$ cat src/rtl/xrv1_wb_arb.sv
// Writeback arbiter and register scoreboard for the integer register file.
// Merges ALU, LSU and mul/div results into one registered RF write per cycle
// and tracks destinations of outstanding long-latency operations so issue can
// stall on RAW/WAW hazards.
//
// Handshake: a source's result transfers on a rising edge where its valid and
// the matching ready are both high; ready never rises without valid, and the
// ALU is always accepted (it has no ready). Readies are combinational from the
// current valids and the round-robin pointer, and are held low during reset.
module xrv1_wb_arb #(
  parameter int DATA_WIDTH_P    = 32,
  parameter int rf_addr_width_p = 5,
  localparam int rf_size_lp     = 1 << rf_addr_width_p
) (
  input  logic                       clk_i,
  input  logic                       rst_i,
  input  logic                       alu_wb_valid_i,
  input  logic [rf_addr_width_p-1:0] alu_wb_rd_addr_i,
  input  logic [DATA_WIDTH_P-1:0]    alu_wb_data_i,
  input  logic                       lsu_wb_valid_i,
  output logic                       lsu_wb_ready_o,
  input  logic [rf_addr_width_p-1:0] lsu_wb_rd_addr_i,
  input  logic [DATA_WIDTH_P-1:0]    lsu_wb_data_i,
  input  logic                       md_wb_valid_i,
  output logic                       md_wb_ready_o,
  input  logic [rf_addr_width_p-1:0] md_wb_rd_addr_i,
  input  logic [DATA_WIDTH_P-1:0]    md_wb_data_i,
  input  logic                       sb_set_i,
  input  logic [rf_addr_width_p-1:0] sb_set_addr_i,
  input  logic [rf_addr_width_p-1:0] hz_rs0_addr_i,
  input  logic [rf_addr_width_p-1:0] hz_rs1_addr_i,
  input  logic [rf_addr_width_p-1:0] hz_rd_addr_i,
  output logic                       hz_stall_o,
  output logic                       rd_w_en_o,
  output logic [rf_addr_width_p-1:0] rd_addr_o,
  output logic [DATA_WIDTH_P-1:0]    rd_data_o,
  output logic [rf_size_lp-1:0]      pending_o
);

  // Round-robin pointer: 0 prefers LSU, 1 prefers mul/div.
  logic                       rr_md_q;
  logic                       lsu_grant;
  logic                       md_grant;

  logic                       win_valid;
  logic                       win_long;
  logic [rf_addr_width_p-1:0] win_addr;
  logic [DATA_WIDTH_P-1:0]    win_data;

  logic                       w_en_q;
  logic                       long_q;
  logic [rf_addr_width_p-1:0] addr_q;
  logic [DATA_WIDTH_P-1:0]    data_q;

  logic [rf_size_lp-1:0]      pending_q;
  logic [rf_size_lp-1:0]      pending_d;

  // LSU/MD grant: ALU pre-empts both; on contention the pointer decides.
  always_comb begin
    lsu_grant = 1'b0;
    md_grant  = 1'b0;
    if (!rst_i && !alu_wb_valid_i) begin
      if (lsu_wb_valid_i && (!md_wb_valid_i || !rr_md_q)) begin
        lsu_grant = 1'b1;
      end else if (md_wb_valid_i) begin
        md_grant = 1'b1;
      end
    end
  end

  assign lsu_wb_ready_o = lsu_grant;
  assign md_wb_ready_o  = md_grant;

  // Winner mux; long marks results that retire a scoreboard entry.
  always_comb begin
    win_valid = 1'b0;
    win_long  = 1'b0;
    win_addr  = '0;
    win_data  = '0;
    if (!rst_i && alu_wb_valid_i) begin
      win_valid = 1'b1;
      win_addr  = alu_wb_rd_addr_i;
      win_data  = alu_wb_data_i;
    end else if (lsu_grant) begin
      win_valid = 1'b1;
      win_long  = 1'b1;
      win_addr  = lsu_wb_rd_addr_i;
      win_data  = lsu_wb_data_i;
    end else if (md_grant) begin
      win_valid = 1'b1;
      win_long  = 1'b1;
      win_addr  = md_wb_rd_addr_i;
      win_data  = md_wb_data_i;
    end
  end

  // Pointer flips away from whichever long-latency source was just granted.
  always_ff @(posedge clk_i) begin
    if (rst_i) begin
      rr_md_q <= 1'b0;
    end else if (lsu_grant || md_grant) begin
      rr_md_q <= lsu_grant;
    end
  end

  // Output register: x0 writes complete the handshake but never reach the RF,
  // and address/data hold their previous value whenever no write is issued.
  always_ff @(posedge clk_i) begin
    if (rst_i) begin
      w_en_q <= 1'b0;
      long_q <= 1'b0;
      addr_q <= '0;
      data_q <= '0;
    end else begin
      w_en_q <= win_valid && (win_addr != '0);
      long_q <= win_long;
      if (win_valid && (win_addr != '0)) begin
        addr_q <= win_addr;
        data_q <= win_data;
      end
    end
  end

  assign rd_w_en_o = w_en_q;
  assign rd_addr_o = addr_q;
  assign rd_data_o = data_q;

  // Scoreboard next state: the visible long-latency write clears its bit,
  // a new dispatch sets one (set wins on the same address), x0 never pends.
  always_comb begin
    pending_d = pending_q;
    if (w_en_q && long_q) begin
      pending_d[addr_q] = 1'b0;
    end
    if (sb_set_i) begin
      pending_d[sb_set_addr_i] = 1'b1;
    end
    pending_d[0] = 1'b0;
  end

  // Scoreboard register.
  always_ff @(posedge clk_i) begin
    if (rst_i) begin
      pending_q <= '0;
    end else begin
      pending_q <= pending_d;
    end
  end

  assign pending_o = pending_q;

  // Hazard: any live operand or destination still awaiting its write.
  always_comb begin
    hz_stall_o = 1'b0;
    if (!rst_i) begin
      hz_stall_o = ((hz_rs0_addr_i != '0) && pending_q[hz_rs0_addr_i]) ||
                   ((hz_rs1_addr_i != '0) && pending_q[hz_rs1_addr_i]) ||
                   ((hz_rd_addr_i  != '0) && pending_q[hz_rd_addr_i]);
    end
  end

endmodule
$ cat config.mk
export PLATFORM = ihp-sg13g2
export DESIGN_NAME = xrv1_wb_arb
export DESIGN_NICKNAME = d
export VERILOG_FILES = /design/src/rtl/xrv1_wb_arb.sv
export SDC_FILE = /design/constraint.sdc
export NUM_CORES = 1
export LEC_CHECK = 0
export ABC_AREA = 1
export BUFFER_PORTS_ARGS = -buffer_cell sg13g2_buf_2
export CORE_AREA = 20 20 141 174
export DETAILED_ROUTE_END_ITERATION = 10
export DIE_AREA = 0 0 161 194
export PLACE_DENSITY_LB_ADDON = 0.12
export SYNTH_ARGS = -nofsm -noshare
export SYNTH_HDL_FRONTEND = slang
export SYNTH_SLANG_ARGS = --single-unit
$ cat constraint.sdc
create_clock -name clk_i -period 1.5 [get_ports clk_i]
set_input_delay 0.075 -clock clk_i [delete_from_list [all_inputs] [get_ports clk_i]]
set_output_delay 0.075 -clock clk_i [all_outputs]
set_load 0.005 [all_outputs]
==> flow_metrics.env, run 1 <==
export IMPL_fp_dieArea_um2=31200
export IMPL_totalWireLength_mm=26.6
export IMPL_ys_ff_latch=71
export IMPL_violations="fanout limit"
export IMPL_final_common_cell="buf_2"
export IMPL_final_cell_mix="buf_2 (219), nand2_1 (113), nand3_1 (95), dfrbpq_1 (71), tiehi (71)"
export IMPL_vias=5787
export IMPL_io_pins=210
export IMPL_critical_path_class="reg -> reg"
export IMPL_wl_metal3_mm=10.5
export IMPL_fin_area_um2=12500
export IMPL_drtPass1Iterations=4
export IMPL_dp_hpwl_mm=22.6
export IMPL_maxSlewHeadroom_pct=86.7
export IMPL_p_per_area_nw_per_um2=458
export IMPL_grt_pass1_vias=5537
export IMPL_max_freq_ghz=0.727
export IMPL_coreArea_um2=18200
export IMPL_setup_worst_path_end_class="flip-flop"
export IMPL_grt_max_degree=17
export IMPL_clock_root_buffer="buf_8"
export IMPL_worst_pin_slew_ns=0.335
export IMPL_start_util_pct=51.0
export IMPL_gr_total_overflow=0
export IMPL_antenna_found_initial=0
export IMPL_clock_latency_ns=0.29
export IMPL_clock_skew_ns=0.00514
export IMPL_wire_per_inst_um=26.5
export IMPL_grt_pass1_wl_mm=40.0
export IMPL_post_route_drc_count=0
export IMPL_cap_violations=0
export IMPL_antenna_cells=0
export IMPL_die_h_um=194
export IMPL_min_from="md_wb_rd_addr_i[4]"
export IMPL_yosysUniqueCellTypes=27
export IMPL_crit_arrival_ns=1.54
export IMPL_syn_area_um2=9280
export IMPL_tapCellCount=0
export IMPL_fin_tns_setup_ns=0
export IMPL_htree_levels=4
export IMPL_clock_path_buffers=2
export IMPL_start_kind="flip-flop"
export IMPL_finalHoldViolCount=0
export IMPL_ant_nets=0
export IMPL_status="complete, but fails checks"
export IMPL_numCtsBuffers=17
export IMPL_row_count=40
export IMPL_area_delta_synth_final_pct=34.4
export IMPL_wl_metal2_mm=14.3
export IMPL_hp_class="in -> reg"
export IMPL_place_area_um2=11600
export IMPL_fin_crit_ns=1.38
export IMPL_hold_buffers=0
export IMPL_yosysSeqAreaShare_pct=37.5
export IMPL_post_route_period_util_pct=91.7
export IMPL_metal4WireLength_mm=1.78
export IMPL_finalNetCount=1133
export IMPL_rsz0062_at_grt="false"
export IMPL_clkTransAtPathRegs_ns=0.03
export IMPL_cts_tree="built"
export IMPL_yosysWarnings=1
export IMPL_grt_util_all_layers_pct=11.5
export IMPL_die_w_um=161
export IMPL_layout_setup_ws_ns=0.124
export IMPL_place_congestion=0.677
export IMPL_io_buffers=208
export IMPL_leakagePower_nw=426
export IMPL_setup_violations_final=0
export IMPL_syn_instance_count=677
export IMPL_r2r_start="rr_md_q"
export IMPL_critPathMaxFanout=8
export IMPL_syn_mean_instance_area_um2=13.7
export IMPL_post_drt_via_cell_ratio=5.77
export IMPL_numClockSinks=71
export IMPL_drive_above_1_share_pct=31.4
export IMPL_place_ws_ns=0.0248
export IMPL_drv_fanout=1
export IMPL_startpoint="rr_md_q"
export IMPL_worstPathRequired_ns=1.67
export IMPL_p_total_mw=5.72
export IMPL_slew_viol_final=0
export IMPL_dr_first_iter_drc_count=390
export IMPL_irDropWorstVdd_v=0.0156
[critical path, stage by stage (launching register included)]
cell      delay (ns)
dfrbpq_1        0.19
a21oi_2         0.08
nand2b_2        0.14
buf_2           0.15
buf_2           0.14
buf_1           0.18
nor2b_1         0.06
a221oi_1        0.12
nand2b_2        0.14
a21oi_2         0.05
[metrics by stage]
step           utilization (%)  cells  hold WS, ns
2_1_floorplan                -    747        0.221
3_3_place_gp              63.9    976        0.299
3_5_place_dp              63.9    976        0.307
4_1_cts                   68.3   1002      0.00364
5_1_grt                   68.5   1003       0.0219
6_report                  68.5   1003       0.0232
[timing repair]
action,in CTS,in global routing
setup buffers,0,1
endpoints found under the setup margin,0,19
resized for setup,0,4
[worst paths after layout]
| path | end | slack (ns) | depth (start not counted) |
|---|---|---|---|
| max reg2reg | rd_data_o[6] | 0.12 | 9 |
| max | rd_data_o[6] | 0.12 | 9 |
| min reg2reg | rd_data_o[1] | 0.31 | 2 |
| min | rd_addr_o[4] | 0.02 | 3 |
[synth_stat cells]
library cell / number / area (um2)
a221oi_1: 32 / 464
inv_8: 1 / 18.1
buf_1: 30 / 218
nand2b_2: 30 / 435
nand2b_1: 6 / 54.4
inv_1: 57 / 310
nor2b_1: 35 / 318
nand2_2: 2 / 21.8
and2_1: 1 / 9.07
nand2_1: 113 / 820
nand3_1: 95 / 862
buf_16: 3 / 136
nor2_1: 8 / 58.1
buf_2: 3 / 27.2
tiehi: 1 / 7.26
dfrbpq_1: 71 / 3480
buf_8: 10 / 236
nor2_2: 3 / 32.7
nor3_1: 12 / 109
tielo: 1 / 7.26
a21oi_1: 68 / 617
nand4_1: 4 / 43.5
inv_2: 3 / 21.8
o21ai_1: 55 / 499
a21oi_2: 31 / 450
nor2b_2: 1 / 12.7
nor3_2: 1 / 16.3
[kinds of logic (layout without fill, tap and decap cells)]
kind of cell           count (synthesis)  in the layout  share of synthesized area (%)
buffers and inverters                107            363                           10.4
other                                  2             72                          0.156
AO/OA/AOI/OAI                        186            186                           21.9
AND/OR/NAND/NOR                      311            311                           30.1
flip-flops                            71             71                           37.5
[power by group]
group	switching (mW)	internal, mW
combinational	0.396	0.353
sequential	0.0401	2.66
clock	0.656	1.61
[cell type report]
type	count	area, um2
clock buffers	17	749
inverters	61	350
flip-flops and latches	71	3480
repair buffers	276	2510
clock inverters	9	49.0
tie cells	72	523
fillers	992	5740
multi-input cells	497	4820
[sequential cells by signal (all words and copies together) (netlist names)]
name       count
rd_data_o     32
pending_o     31
rd_addr_o      5
long_q         1
rd_w_en_o      1
rr_md_q        1
[layer usage]
| metal | vias to the layer above | part of all wire, % | GRT usage, % |
|---|---|---|---|
| Metal1 | 2952 | - | - |
| Metal2 | 2591 | 54 | 31.8 |
| Metal3 | 242 | 40 | 15.6 |
| Metal4 | 2 | 6.7 | 0.924 |
| Metal5 | - | 0.026 | 0 |
No activity file was read; power rests on OpenSTA's default activity.
==> run 2, diff against run 1 <==
--- a/constraint.sdc
+++ b/constraint.sdc
@@ -3,2 +3,2 @@
 set_output_delay 0.075 -clock clk_i [all_outputs]
-set_load 0.005 [all_outputs]
+set_load 0.1 [all_outputs]
==> flow_metrics.env, run 2 (same netlist as run 1, synthesis figures left out) <==
export IMPL_status="complete, but fails checks"
export IMPL_violations="fanout limit"
export IMPL_min_to="rd_addr_o[4]"
export IMPL_fin_crit_ns=1.42
export IMPL_min_from="md_wb_rd_addr_i[4]"
export IMPL_slew_viol_final=0
export IMPL_dr_first_iter_drc_count=413
export IMPL_numCtsBuffers=17
export IMPL_worstRegToRegCells=10
export IMPL_critical_path_class="reg -> reg"
export IMPL_largest_reg_flops=32
export IMPL_r2r_end="rd_data_o[28]"
export IMPL_worstPathRequired_ns=1.67
export IMPL_setup_violations_final=0
export IMPL_fin_tns_setup_ns=0
export IMPL_ant_nets=0
export IMPL_row_count=40
export IMPL_place_ws_ns=0.0587
export IMPL_clkTransAtPathRegs_ns=0.03
export IMPL_maxSlewHeadroom_pct=86.8
export IMPL_grt_pass1_wl_mm=40.7
export IMPL_critPathMaxFanout=8
export IMPL_wl_metal3_mm=10.9
export IMPL_clock_root_buffer="buf_8"
export IMPL_post_route_drc_count=0
export IMPL_drtPass1Iterations=4
export IMPL_antenna_found_initial=0
export IMPL_drive_above_1_share_pct=32.0
export IMPL_grt_pass1_vias=5740
export IMPL_r2r_start="rr_md_q"
export IMPL_wire_per_inst_um=26.9
export IMPL_finalNetCount=1141
export IMPL_post_drt_via_cell_ratio=5.88
export IMPL_start_kind="flip-flop"
export IMPL_fill_cells=935
export IMPL_place_congestion=0.671
export IMPL_irDropWorstVdd_v=0.0134
export IMPL_hold_depth=3
export IMPL_vias=5949
export IMPL_antenna_cells=0
export IMPL_die_w_um=161
export IMPL_final_cell_mix="buf_2 (218), nand2_1 (112), nand3_1 (95), tiehi (71), a21oi_1 (67)"
export IMPL_setup_worst_path_end_class="flip-flop"
export IMPL_max_freq_ghz=0.705
export IMPL_dp_hpwl_mm=22.9
export IMPL_ff2ff_setup_slack_ns=0.08
export IMPL_clock_path_buffers=2
export IMPL_io_pins=210
export IMPL_gr_total_overflow=0
export IMPL_hp_class="in -> reg"
export IMPL_metal4WireLength_mm=2.10
export IMPL_p_per_area_nw_per_um2=476
export IMPL_drv_fanout=1
export IMPL_wl_metal2_mm=14.2
export IMPL_grt_max_degree=17
export IMPL_cap_violations=0
export IMPL_totalWireLength_mm=27.2
export IMPL_post_route_period_util_pct=94.5
export IMPL_cts_tree="built"
export IMPL_hold_buffers=0
export IMPL_layout_setup_ws_ns=0.0823
export IMPL_final_common_cell="buf_2"
export IMPL_tapCellCount=0
export IMPL_clock_latency_ns=0.29
export IMPL_die_h_um=194
export IMPL_numClockSinks=71
export IMPL_htree_levels=4
export IMPL_grt_util_all_layers_pct=11.8
export IMPL_leakagePower_nw=430
export IMPL_worst_pin_slew_ns=0.330
export IMPL_clock_skew_ns=0.00412
export IMPL_coreArea_um2=18200
export IMPL_io_buffers=208
export IMPL_fp_dieArea_um2=31200
export IMPL_crit_arrival_ns=1.58
export IMPL_start_util_pct=51.0
export IMPL_finalHoldViolCount=0
export IMPL_area_delta_synth_final_pct=35.9
[run 2: critical path, stage by stage (launching register included)]
cell	delay, ns
dfrbpq_1	0.18
a21oi_2	0.08
nand2b_2	0.15
nor2b_2	0.05
nor3_2	0.11
nand2_2	0.08
nor2_2	0.13
buf_8	0.11
buf_1	0.16
nand3_1	0.15
a21oi_2	0.09
[run 2: how the worst max path moves through the flow]
stage                            start       endpoint  slack [ns]  cells past startpoint
after floorplan           pending_o[3]     hz_stall_o        0.11                      7
after global placement         rr_md_q  rd_data_o[14]        0.14                     10
after detailed placement         rst_i  rd_data_o[10]        0.06                     11
after CTS                      rr_md_q  rd_data_o[31]        0.03                     10
after global routing      pending_o[3]     hz_stall_o       -0.02                     11
final                          rr_md_q  rd_data_o[28]        0.08                     10
[run 2: timing repair]
item / CTS / global route
gates resized for setup: 0 / 17
endpoints found under the hold margin: 0 / 0
setup buffers: 0 / 9
endpoints found under the setup margin: 0 / 22
[run 2: cell type report]
cell class                 count  area, um2  share of cell area, %
timing repair buffer         284       2620                   20.8
inverter                      61        350                   2.78
clock inverter                 9       49.0                  0.388
sequential                    71       3490                   27.7
multi-input combinational    497       4840                   38.3
tie                           72        523                   4.14
clock buffer                  17        749                   5.94
[run 2: through the flow]
step           std cells  power, mW  util, %  hold WS [ns]  instance area (um2)
3_5_place_dp         976       3.71     64.1         0.305                11700
5_1_grt             1011       6.18     69.3        0.0228                12600
4_1_cts             1002       5.99     68.5       0.00445                12500
6_report            1011       6.00     69.3        0.0297                12600
2_1_floorplan        747       3.45        -         0.221                 9800
3_3_place_gp         976       3.68     64.1         0.307                11700
[run 2: report_power, final]
part	internal, mW	switching, mW
registers	2.66	0.0406
clock network	1.61	0.662
logic	0.362	0.664
total	4.63	1.37
[run 2: per-layer routing]
layer	vias to the layer above	GRT usage (%)	part of all wire, %
Metal1	2969	-	-
Metal2	2655	32.0	52
Metal3	325	16.4	40
Metal4	0	0.969	7.7
Metal5	-	0	0
==> run 3, diff against run 2 <==
Settings changed: ABC_AREA 1 to 0, BUFFER_PORTS_ARGS -buffer_cell sg13g2_buf_2 to not set, CORE_AREA 20 20 141 174 to 20 20 127 156, DIE_AREA 0 0 161 194 to 0 0 147 176, DONT_BUFFER_PORTS set to 1.
==> flow_metrics.env, run 3 <==
export IMPL_critical_path_class="reg -> reg"
export IMPL_syn_area_um2=8460
export IMPL_gr_total_overflow=0
export IMPL_metal4WireLength_mm=4.98
export IMPL_final_cell_mix="buf_1 (122), dlygate4sd3_1 (101), nand2_1 (90), tiehi (71), a22oi_1 (65)"
export IMPL_cp_num_buf_inv=3
export IMPL_yosysUniqueCellTypes=32
export IMPL_fin_area_um2=11700
export IMPL_max_freq_ghz=0.615
export IMPL_layout_setup_ws_ns=-0.127
export IMPL_maxSlewHeadroom_pct=80.5
export IMPL_cts_tree="built"
export IMPL_drive_above_1_share_pct=6.95
export IMPL_rsz0062_at_grt="true"
export IMPL_worstPathRequired_ns=1.72
export IMPL_seqPwrFrac_pct=50.7
export IMPL_wire_per_inst_um=39.2
export IMPL_clock_skew_ns=0.00602
export IMPL_clkTransAtPathRegs_ns=0.04
export IMPL_totalWireLength_mm=31.0
export IMPL_htree_levels=4
export IMPL_clock_latency_ns=0.33
export IMPL_irDropWorstVdd_v=0.00488
export IMPL_grt_pass1_vias=4938
export IMPL_synth_common_cells="nand2_1 (92), dfrbpq_1 (71), a22oi_1 (65)"
export IMPL_fin_crit_ns=1.63
export IMPL_synth_top_cell_area_share_pct=41.1
export IMPL_p_per_area_nw_per_um2=467
export IMPL_area_delta_synth_final_pct=38.9
export IMPL_crit_arrival_ns=1.84
export IMPL_cpLargestDelayFamily="buffers and inverters"
export IMPL_dr_first_iter_drc_count=587
export IMPL_start_kind="flip-flop"
export IMPL_vias=5624
export IMPL_yosysWarnings=1
export IMPL_io_pins=210
export IMPL_dp_cells=628
export IMPL_place_area_um2=9250
export IMPL_synth_area_top_cells="dfrbpq_1 (41%), mux4_1 (9.5%), mux2_1 (8.8%)"
export IMPL_synth_top_area_cell="dfrbpq_1"
export IMPL_path_cells="nand2b_1 > and3_2 > buf_1 > buf_1 > a22oi_1 > nand2_1 > dlygate4sd3_1 > mux2_1"
export IMPL_p_clk_share_pct=25.5
export IMPL_synth_flop_cell="dfrbpq_1"
export IMPL_post_route_period_util_pct=108
export IMPL_wl_metal2_mm=14.7
export IMPL_comb_power_share_pct=23.8
export IMPL_final_common_cell="buf_1"
export IMPL_start_util_pct=60.0
export IMPL_p_int_mw=4.06
export IMPL_drv_fanout=1
export IMPL_fp_dieArea_um2=25900
export IMPL_clock_root_buffer="buf_4"
export IMPL_die_h_um=176
export IMPL_p_sw_mw=1.43
export IMPL_swShare_pct=26.0
export IMPL_wl_metal3_mm=11.3
export IMPL_status="complete, but fails checks"
export IMPL_row_count=35
export IMPL_finalNetCount=921
export IMPL_numClockSinks=71
export IMPL_finalHoldViolCount=0
export IMPL_numCtsBuffers=17
export IMPL_violations="fanout limit, setup timing"
export IMPL_io_buffers=0
export IMPL_worstSetupPathDepth=8
export IMPL_post_route_drc_count=0
export IMPL_largest_reg_flops=32
export IMPL_cp_slowest_cell="dlygate4sd3_1"
export IMPL_setup_violations_final=37
export IMPL_crit_path_frequent_cell="buf_1"
export IMPL_worst_pin_slew_ns=0.489
export IMPL_die_w_um=147
export IMPL_antenna_found_initial=1
export IMPL_critPathMaxFanout=7
export IMPL_syn_instance_count=502
export IMPL_grt_max_degree=70
export IMPL_dp_hpwl_mm=17.0
export IMPL_synth_most_common_cell="nand2_1"
export IMPL_place_congestion=0.665
export IMPL_tapCellCount=0
export IMPL_worstRegToRegCells=8
export IMPL_hp_class="in -> reg"
export IMPL_final_cells=792
export IMPL_leakagePower_nw=251
export IMPL_setup_worst_path_end_class="flip-flop"
export IMPL_ant_nets=0
export IMPL_grt_pass1_wl_mm=39.5
export IMPL_grt_util_all_layers_pct=14.2
export IMPL_syn_mean_instance_area_um2=16.9
export IMPL_drtPass1Iterations=5
export IMPL_cpPeakStageDelay_ns=0.41
export IMPL_ys_ff_latch=71
export IMPL_yosysSeqAreaShare_pct=41.1
export IMPL_clock_path_buffers=2
export IMPL_coreArea_um2=14100
export IMPL_post_drt_via_cell_ratio=7.10
export IMPL_slew_viol_final=0
export IMPL_hold_depth=3
export IMPL_cap_violations=0
export IMPL_highest_layer="Metal5"
[run 3: logic make-up after synthesis]
family                 count (synthesis)  share of synthesized area, %
AO/OA/AOI/OAI                         86                          11.2
AND/OR/NAND/NOR                      228                          22.3
buffers and inverters                 53                          6.93
multiplexers                          62                          18.3
other                                  2                         0.172
flip-flops                            71                          41.1
[run 3: worst reg2reg max path: cells and delay by family, from the launching register on]
| family | cells | stage delay, ns |
|---|---|---|
| buf+inv | 3 | 0.67 |
| mux | 1 | 0.11 |
| simple gates | 3 | 0.38 |
| flops | 1 | 0.20 |
| compound gates | 1 | 0.17 |
[run 3: area by class of cell]
type	count	area (um2)
Clock buffer	17	392
Sequential cell	71	3510
Clock inverter	9	49.0
Fill cell	479	2350
Timing Repair Buffer	237	2820
Inverter	9	50.8
Multi-Input combinational cell	376	4400
Tie cell	72	523
Antenna cell	1	5.44
[run 3: power groups by stage]
stage | combinational, mW | clock (mW) | sequential, mW
after floorplan | 0.508 | 0 | 3.17
after global placement | 0.961 | 0 | 2.78
after detailed placement | 0.973 | 0 | 2.79
after CTS | 1.16 | 1.38 | 2.77
after global routing | 1.35 | 1.48 | 2.78
final | 1.31 | 1.40 | 2.78
[run 3: through the flow]
step	util [%]	setup slack (ns)	TNS [ns]	power [mW]	hold WS (ns)
after floorplan	-	0.0131	0	3.68	0.228
after global placement	65.6	0.130	0	3.75	0.170
after detailed placement	65.6	0.0486	0	3.76	0.161
after CTS	80.5	0.000486	0	5.31	0.00154
after global routing	83.3	-0.161	-4.33	5.61	0.0325
final	83.3	-0.127	-3.26	5.49	0.0292
[run 3: path summary, 6_finish.rpt]
check,endpoint,slack [ns],startpoint
worst max-delay path,rd_data_o[21],-0.13,rr_md_q
worst min-delay path,pending_o[4],0.03,sb_set_addr_i[0]
worst max register to register,rd_data_o[21],-0.13,rr_md_q
worst min register to register,pending_o[10],0.35,pending_o[10]
[run 3: timing repair]
action,CTS,global route
resized for setup,14,17
hold endpoints to repair,69,1
setup buffers,0,24
pin swaps,0,7
setup endpoints to repair,1,38
hold buffers,100,1
[run 3: metal layers]
layer / vias to the layer above / GRT usage [%]
Metal5: - / 0
Metal1: 2364 / -
Metal3: 571 / 17.3
Metal2: 2666 / 38.8
Metal4: 23 / 3.98
